### src/rtl/denormalizer.sv
// denormalizer: out_data = in_data * (max - min) + min in IEEE-754 single
// precision, truncating at every stage. Fixed 8-cycle latency, with one shared
// add/sub datapath (used for the range and for the final offset) and one
// 24x24 mantissa multiplier.
module denormalizer #(
  parameter logic [31:0] QNAN = 32'h7FC00000
) (
  input  logic        clk,
  input  logic        rst,
  input  logic        start,
  output logic        busy,
  output logic        valid,
  input  logic [31:0] max,
  input  logic [31:0] min,
  input  logic [31:0] in_data,
  output logic [31:0] out_data
);

  typedef enum logic [3:0] {
    IDLE, SUB_ALIGN, SUB_ADD, SUB_NORM, MUL, MUL_NORM, ADD_ALIGN, ADD_ADD, ADD_NORM
  } state_t;

  state_t      state_q;
  logic        busy_q, valid_q, nan_q;
  logic [31:0] out_q, max_q, min_q, in_q, range_q, prod_q;

  // Shared adder stage registers
  logic        al_sign_q, al_sub_q, al_inf_q;
  logic [7:0]  al_exp_q;
  logic [26:0] al_big_q, al_small_q;
  logic        ad_sign_q, ad_inf_q;
  logic [7:0]  ad_exp_q;
  logic [27:0] ad_sum_q;

  // Multiplier stage registers (top 25 bits of the 48-bit product)
  logic              mu_sign_q, mu_inf_q, mu_zero_q;
  logic signed [9:0] mu_exp_q;
  logic [24:0]       mu_prod_q;

  // Combinational next-state values
  logic [31:0]       opa, opb;
  logic [26:0]       ma, mb, small_m;
  logic [7:0]        shamt;
  logic              a_big;
  logic              al_sign_d, al_sub_d, al_inf_d;
  logic [7:0]        al_exp_d;
  logic [26:0]       al_big_d, al_small_d;
  logic [27:0]       ad_sum_d;
  logic [4:0]        lzc;
  logic [26:0]       norm_m;
  logic [31:0]       sum_res;
  logic [23:0]       mul_a, mul_b;
  logic [47:0]       mul_full;
  logic              mu_sign_d, mu_inf_d, mu_zero_d;
  logic signed [9:0] mu_exp_d;
  logic [31:0]       prod_res;
  logic              unused_bits;

  // Flush underflow to signed zero, saturate overflow to signed infinity.
  function automatic logic [31:0] pack(input logic s, input logic signed [9:0] e,
                                       input logic [22:0] f);
    if (e <= 10'sd0)        return {s, 31'b0};
    else if (e >= 10'sd255) return {s, 8'hFF, 23'b0};
    else                    return {s, e[7:0], f};
  endfunction

  // Align: order operands by magnitude, shift the smaller one right.
  always_comb begin
    opa        = (state_q == ADD_ALIGN) ? prod_q : max_q;
    opb        = (state_q == ADD_ALIGN) ? min_q  : {~min_q[31], min_q[30:0]};
    ma         = (opa[30:23] == '0) ? '0 : {1'b1, opa[22:0], 3'b000};
    mb         = (opb[30:23] == '0) ? '0 : {1'b1, opb[22:0], 3'b000};
    a_big      = {opa[30:23], ma} >= {opb[30:23], mb};
    al_big_d   = a_big ? ma : mb;
    small_m    = a_big ? mb : ma;
    al_exp_d   = a_big ? opa[30:23] : opb[30:23];
    shamt      = a_big ? (opa[30:23] - opb[30:23]) : (opb[30:23] - opa[30:23]);
    al_small_d = (shamt >= 8'd27) ? '0 : (small_m >> shamt);
    al_sign_d  = a_big ? opa[31] : opb[31];
    al_sub_d   = opa[31] ^ opb[31];
    al_inf_d   = (opa[30:23] == '1) || (opb[30:23] == '1);
  end

  // Add/sub of aligned magnitudes; the larger one is always first.
  always_comb begin
    if (al_sub_q) ad_sum_d = {1'b0, al_big_q} - {1'b0, al_small_q};
    else          ad_sum_d = {1'b0, al_big_q} + {1'b0, al_small_q};
  end

  // Normalize the sum: carry-out shifts right, otherwise leading-zero shift left.
  always_comb begin
    lzc = '0;
    for (int unsigned i = 0; i < 27; i++)
      if (ad_sum_q[i]) lzc = 5'(26 - i);
    norm_m = ad_sum_q[26:0] << lzc;
    if (ad_inf_q)             sum_res = {ad_sign_q, 8'hFF, 23'b0};
    else if (ad_sum_q == '0)  sum_res = '0;
    else if (ad_sum_q[27])    sum_res = pack(ad_sign_q, $signed({2'b00, ad_exp_q}) + 10'sd1,
                                             ad_sum_q[26:4]);
    else                      sum_res = pack(ad_sign_q, $signed({2'b00, ad_exp_q}) -
                                             $signed({5'b0, lzc}), norm_m[25:3]);
  end

  // Mantissa product and biased exponent sum.
  always_comb begin
    mul_a     = {1'b1, in_q[22:0]};
    mul_b     = {1'b1, range_q[22:0]};
    mul_full  = 48'(mul_a) * 48'(mul_b);
    mu_sign_d = in_q[31] ^ range_q[31];
    mu_inf_d  = (in_q[30:23] == '1) || (range_q[30:23] == '1);
    mu_zero_d = (in_q[30:23] == '0) || (range_q[30:23] == '0);
    mu_exp_d  = $signed({2'b00, in_q[30:23]}) + $signed({2'b00, range_q[30:23]}) - 10'sd127;
  end

  // Product normalize: at most one right shift. Infinity wins over zero.
  always_comb begin
    if (mu_inf_q)          prod_res = {mu_sign_q, 8'hFF, 23'b0};
    else if (mu_zero_q)    prod_res = {mu_sign_q, 31'b0};
    else if (mu_prod_q[24]) prod_res = pack(mu_sign_q, mu_exp_q + 10'sd1, mu_prod_q[23:1]);
    else                   prod_res = pack(mu_sign_q, mu_exp_q, mu_prod_q[22:0]);
  end

  assign unused_bits = ^{mul_full[22:0], norm_m[26], norm_m[2:0]};

  // Sequencer: walks all states for every operation, registers outputs.
  always_ff @(posedge clk or negedge rst) begin
    if (!rst) begin
      state_q    <= IDLE;
      busy_q     <= 1'b0;
      valid_q    <= 1'b0;
      nan_q      <= 1'b0;
      out_q      <= '0;
      max_q      <= '0;
      min_q      <= '0;
      in_q       <= '0;
      range_q    <= '0;
      prod_q     <= '0;
      al_sign_q  <= 1'b0;
      al_sub_q   <= 1'b0;
      al_inf_q   <= 1'b0;
      al_exp_q   <= '0;
      al_big_q   <= '0;
      al_small_q <= '0;
      ad_sign_q  <= 1'b0;
      ad_inf_q   <= 1'b0;
      ad_exp_q   <= '0;
      ad_sum_q   <= '0;
      mu_sign_q  <= 1'b0;
      mu_inf_q   <= 1'b0;
      mu_zero_q  <= 1'b0;
      mu_exp_q   <= '0;
      mu_prod_q  <= '0;
    end else begin
      valid_q <= 1'b0;
      unique case (state_q)
        IDLE: if (start) begin
          max_q   <= max;
          min_q   <= min;
          in_q    <= in_data;
          nan_q   <= (max[30:23] == '1) || (min[30:23] == '1) || (in_data[30:23] == '1);
          busy_q  <= 1'b1;
          state_q <= SUB_ALIGN;
        end
        SUB_ALIGN, ADD_ALIGN: begin
          al_sign_q  <= al_sign_d;
          al_sub_q   <= al_sub_d;
          al_inf_q   <= al_inf_d;
          al_exp_q   <= al_exp_d;
          al_big_q   <= al_big_d;
          al_small_q <= al_small_d;
          state_q    <= (state_q == SUB_ALIGN) ? SUB_ADD : ADD_ADD;
        end
        SUB_ADD, ADD_ADD: begin
          ad_sum_q  <= ad_sum_d;
          ad_sign_q <= al_sign_q;
          ad_exp_q  <= al_exp_q;
          ad_inf_q  <= al_inf_q;
          state_q   <= (state_q == SUB_ADD) ? SUB_NORM : ADD_NORM;
        end
        SUB_NORM: begin
          range_q <= sum_res;
          state_q <= MUL;
        end
        MUL: begin
          mu_sign_q <= mu_sign_d;
          mu_inf_q  <= mu_inf_d;
          mu_zero_q <= mu_zero_d;
          mu_exp_q  <= mu_exp_d;
          mu_prod_q <= mul_full[47:23];
          state_q   <= MUL_NORM;
        end
        MUL_NORM: begin
          prod_q  <= prod_res;
          state_q <= ADD_ALIGN;
        end
        ADD_NORM: begin
          out_q   <= nan_q ? QNAN : sum_res;
          valid_q <= 1'b1;
          busy_q  <= 1'b0;
          state_q <= IDLE;
        end
        default: state_q <= IDLE;
      endcase
    end
  end

  assign busy     = busy_q;
  assign valid    = valid_q;
  assign out_data = out_q;

endmodule

### config.mk
export PLATFORM = asap7
export DESIGN_NAME = denormalizer
export DESIGN_NICKNAME = d
export VERILOG_FILES = /design/src/rtl/denormalizer.sv
export SDC_FILE = /design/constraint.sdc
export NUM_CORES = 2
export LEC_CHECK = 0
export ABC_AREA = 1
export BUFFER_PORTS_ARGS = -buffer_cell BUFx3_ASAP7_75t_R
export CAP_MARGIN = 20
export CORE_AREA = 1 1 38.9 39.1
export CORNER = WC
export DETAILED_ROUTE_END_ITERATION = 7
export DIE_AREA = 0 0 39.9 40.1
export REMOVE_ABC_BUFFERS = 1
export SLEW_MARGIN = 20
export SYNTH_ARGS = -nofsm -noshare
export SYNTH_HDL_FRONTEND = slang
export SYNTH_SLANG_ARGS = --single-unit
### constraint.sdc
# times in ps, capacitances in fF
create_clock -name clk -period 2440 [get_ports clk]
set_input_delay 122 -clock clk [delete_from_list [all_inputs] [get_ports clk]]
set_output_delay 122 -clock clk [all_outputs]
set_load 0.5 [all_outputs]
=== Yosys cells after proc, flatten, opt, wreduce, memory -nomap -nowiden ===
Cells that the tools add are included.

* Flip-flop bits (word level): 340
* Input port bits: 99
* Output and inout port bits: 34
* Logic and storage cells: 142

* $add $sub $neg: 9
* Multiply operators: 1
* Magnitude comparators: 10
* Equal/unequal tests: 16
* Shift-type cells: 2
* Mux-type cells: 60
* Bitwise gates (word level): 3
* Reduce and logical (&&, ||, !) cells: 16

{| class="wikitable"
|+ Operator list
! kind !! number
|-
| $mux 31 || 12
|-
| $mux 32 || 5
|-
| $mux 27 || 5
|-
| $mux 5 || 27
|-
| $eq 8x8->1 const B || 7
|-
| $mul 24x24->48 || 1
|-
| $ge 35x35->1 || 1
|-
| $logic_not 8->1 || 4
|-
| $add 27x27->28 || 1
|-
| $logic_not 28->1 || 1
|-
| $mux 28 || 1
|-
| $sub 27x27->28 || 1
|-
| $shl 27x5->26 || 1
|-
| $shr 27x8->27 || 1
|-
| $pmux 4 s6 || 1
|-
| $ge 10x9->1 const B || 2
|-
| $le 10x1->1 const B || 2
|-
| $le 9x1->1 const B || 2
|-
| $eq 4x3->1 const B || 4
|-
| $mux 8 || 2
|-
| $sub 8x8->8 || 2
|-
| $add 10x2->10 const B || 1
|-
| $sub 9x7->10 const B || 1
|-
| $add 8x1->9 const B || 1
|-
| other kinds (20) || 31
|}

=== Longest topological paths before layout ===
* Depth after elaboration: 35
* Mapped depth: 34
* Gate-level depth less buffers: 31

=== Worst setup path after synthesis ===
No wires, ideal clock.

* Path type: flip-flop to flip-flop
* From: register in_q[21]
* To: register mu_prod_q[21]
* Setup time: 38.5 ps
* Data arrival time: 1381.4 ps
* Required time: 2401.5 ps
* Slack: 1020.2 ps
* Cell stages (with the launch flop): 28
* Buffers on the path: 2
* Period minus slack after synthesis: 1419.8 ps
* Cell sequence: DFFASRHQNx1 > BUFx2 > BUFx2 > NOR2x1 > FAx1 > FAx1 > INVx1 > FAx1 > FAx1 > INVx1 > FAx1 > INVx1 > FAx1 > INVx1 > FAx1 > XOR2x2 > AND2x2 > AND2x2 > AO221x1 > INVx1 > NAND2x1 > AND2x2 > OAI21x1 > AOI21x1 > OAI21x1 > AND3x1 > OAI21x1 > OAI21x1

* Longest elaborated chain between the ends: 1

{| class="wikitable"
|+ RTL lines
! what !! RTL line !! RTL
|-
| start, declared || 25 || <nowiki>logic [31:0] out_q, max_q, min_q, in_q, range_q, prod_q;</nowiki>
|-
| start signal, assigned || 159 || <nowiki>in_q <= in_data;</nowiki>
|-
| $mul 24x24->48 || 108 || <nowiki>mul_full = 48'(mul_a) * 48'(mul_b);</nowiki>
|-
| end signal, assigned || 189 || <nowiki>mu_prod_q <= mul_full[47:23];</nowiki>
|-
| end, declared || 38 || <nowiki>logic [24:0] mu_prod_q;</nowiki>
|}

No other way between the ends.
A chain may end at the register's enable or synchronous reset.

=== Final worst setup path ===
* From: register state_q[2]
* To: register al_small_q[0]

* Longest elaborated chain between the ends: 8
* Elaborated cells between the ends (all ways): 14
* Classes of those cells: add/sub (2); order compare (2); eq/ne (2); shift (1); mux (5); reduce/logical (2)

{| class="wikitable"
|+ RTL lines
! what !! RTL line !! RTL
|-
| start, declared || 23 || <nowiki>state_t state_q;</nowiki>
|-
| start signal, assigned || 171 || <nowiki>state_q <= (state_q == SUB_ALIGN) ? SUB_ADD : ADD_ADD;</nowiki>
|-
| start signal, assigned || 178 || <nowiki>state_q <= (state_q == SUB_ADD) ? SUB_NORM : ADD_NORM;</nowiki>
|-
| $eq 4x3->1 || 69, 155 ||
|-
| $mux 32 || 69 || <nowiki>opa = (state_q == ADD_ALIGN) ? prod_q : max_q;</nowiki>
|-
| $logic_not 8->1 || 71 || <nowiki>ma = (opa[30:23] == '0) ? '0 : {1'b1, opa[22:0], 3'b000};</nowiki>
|-
| $mux 27 || 71 ||
|-
| $ge 35x35->1 || 73 || <nowiki>a_big = {opa[30:23], ma} >= {opb[30:23], mb};</nowiki>
|-
| $mux 27 or $mux 8 (tied branches) || 75, 77 ||
|-
| $shr 27x8->27 or $ge 8x5->1 (tied branches) || 78 || <nowiki>al_small_d = (shamt >= 8'd27) ? '0 : (small_m >> shamt);</nowiki>
|-
| $mux 27 || 78 ||
|-
| end signal, assigned || 170 || <nowiki>al_small_q <= al_small_d;</nowiki>
|-
| end, declared || 30 || <nowiki>logic [26:0] al_big_q, al_small_q;</nowiki>
|}

Several ways; a longest one is shown, not always the timed one.

==> impl_metrics.tcl <==
set metrics [dict create \
    fp-row-count 140 \
    wl_microns 16000 \
    setup_ws_ps 715 \
    dr.pass1.iters 6 \
    crit_type "reg -> reg" \
    regToRegSetupSlack_ps 715 \
    totalNegativeSetupSlack_ps 0 \
    yosys_most_used_dff "DFFASRHQNx1" \
    cp.arrival_ps 1835 \
    yosysSeqAreaShare_pct 20.4 \
    finalMaxSlewViolations 0 \
    syn_area_sq_um 626 \
    hold_class "in -> reg" \
    yosysUniqueCellTypes 45 \
    vias_per_cell 7.35 \
    stdcell_count 6212 \
    async_reset_ff_share_pct 100 \
    overflow 0 \
    hold_viol 0 \
    clockBufferDepth 3 \
    core_sq_um 1430 \
    grt_pass1_vias 41300 \
    fin_crit_sh_pct 70.7 \
    vias 45600 \
    io_buffers 132 \
    post-cts-setup-buffers 0 \
    cts_tree "built" \
    layout_commonest_cell "INVx1" \
    avgSynthCellArea_sq_um 0.113 \
    tightest_slew_ps 255 \
    crit_buf_inv 7 \
    dp_cells 6101 \
    clkLatencyLatePin_ps 146 \
    final_cell_mix "1206 x INVx1, 929 x NOR2x1, 479 x FAx1" \
    critPathMaxStageDelay_ps 123 \
    grt_max_degree 70 \
    htree_levels 1 \
    finClkSkew_ps 17.2 \
    area_growth_pct 5.94 \
    track_usage_pct 11.9 \
    netlist_instances 5520 \
    end_kind "register" \
    finalNetCount 6421 \
    max_freq_ghz 0.580 \
    setup_viol 0 \
    die_area_sq_um 1600 \
    grt_pass1_wl_microns 24100 \
    synth-seq-cells 337 \
    root_buffer "BUFx8" \
    slew_headroom_pct 20.3 \
    hold-worst-slack_ps 17.3 \
    yosysWarnings 1 \
    rsz0062_at_grt "no" \
    maxCapViolations 0 \
    gp_congestion 0.607 \
    pre_cts_slack_ps 721 \
    die_w_microns 39.9 \
    cts_sinks 337 \
    critPathLaunchType "register" \
    initial_core_util_pct 43.7 \
    cp.required_ps 2550 \
    drt_iter0_markers 1244 \
    clkTransAtPathRegs_ps 24 \
    antenna_cells 0 \
    worst_path_most_repeated_cell "NAND2x1" \
    cp_slowest_cell "INVx3" \
    die_h_microns 40.1 \
    hpwl_microns 12900 \
    ios 133 \
    timing.final.crit_period_ps 1725 \
    path_delay_family "simple AND/OR/NAND/NOR gates" \
    ant_nets 0 \
    outcome "finished, final reports clean" \
    wl_per_cell_microns 2.58 \
    numCtsBuffers 25 \
    path_max_fanout 51 \
    drc 0 \
    drive_above_1_share_pct 15.9 \
]
-- per-stage QoR --
stage                     area, sq um  utilization [%]
after floorplan                   615                -
after global placement            644             45.0
after detailed placement          645             45.1
after CTS                         660             46.1
after global routing              663             46.3
final                             663             46.3
-- cell type report --
type                    count  area, sq um
multi-input cells        3623          419
tie cells                 337         14.7
flip-flops and latches    337          128
clock buffers              33         8.86
repair buffers            295         26.7
fillers                  7716          768
inverters                1224         53.9
clock inverters            12         2.16
well taps                 351         10.2
-- final timing paths --
path | cells after the start | from | to
hold reg to reg | 1 | out_data[2] | out_data[2]
min in group asynchronous | 3 | rst | ad_sum_q[10]
setup reg to reg | 31 | state_q[2] | al_small_q[0]
max in group asynchronous | 7 | rst | range_q[21]
setup / recovery | 31 | state_q[2] | al_small_q[0]
hold / removal | 2 | in_data[31] | in_q[31]
-- what timing repair did --
item	in CTS	in global routing
hold buffers	50	0
hold endpoints to repair	104	0
resized for setup	0	0
-- synth_stat cells, types with 32 or more instances --
library cell / instances / area share, %
AO21x1: 404 / 5.6
AND3x1: 140 / 2.0
NOR2x1: 929 / 13
OAI21x1: 270 / 5.0
AND2x2: 190 / 2.7
INVx1: 1216 / 8.5
FAx1: 479 / 16
NAND2x1: 337 / 4.7
AOI21x1: 238 / 4.4
DFFASRHQNx1: 337 / 20
OA21x2: 82 / 1.3
XNOR2x2: 39 / 1.0
BUFx2: 307 / 3.6
NAND3x1: 32 / 0.82
XOR2x2: 218 / 5.6
AO32x1: 67 / 1.2
-- kinds of logic after synthesis --
logic type	after synthesis	synth area share, %
other	1	0.00699
adders and majority gates	487	15.8
and+or+nand+nor	1741	25.1
DFF	337	20.4
AOI/OAI and AO/OA	1138	19.4
buffers and inverters	1559	12.7
xor gates and xnor gates	257	6.59
-- state kept, by name, summed over array words and instances, names as in the netlist, 4 cells and up --
| register | count |
|---|---|
| min_q | 32 |
| ad_sum_q | 28 |
| state_q | 4 |
| mu_exp_q | 10 |
| mu_prod_q | 25 |
| range_q | 32 |
| al_small_q | 27 |
| in_q | 32 |
| al_big_q | 24 |
| al_exp_q | 8 |
| out_data | 32 |
| ad_exp_q | 8 |
| max_q | 32 |
| prod_q | 32 |
-- routing by layer --
layer | global-route usage, % | vias up | routed length (microns)
M7 | 0 | - | 0
M6 | 0 | 0 | 0
M5 | 1.18 | 2 | 266
M4 | 2.63 | 191 | 1840
M3 | 23.9 | 2777 | 7770
M2 | 30.3 | 26600 | 6140
M1 | - | 16100 | -
-- worst register-to-register path, delay by kind of cell (launching register included) --
family	cells	stage delay [ps]
simple gates	15	718
buf+inv	7	596
compound gates	9	269
flops	1	107
Power is left out: the tool's default activity adds up to more than one toggle a clock period on the data nets, which glitch-free logic cannot reach.
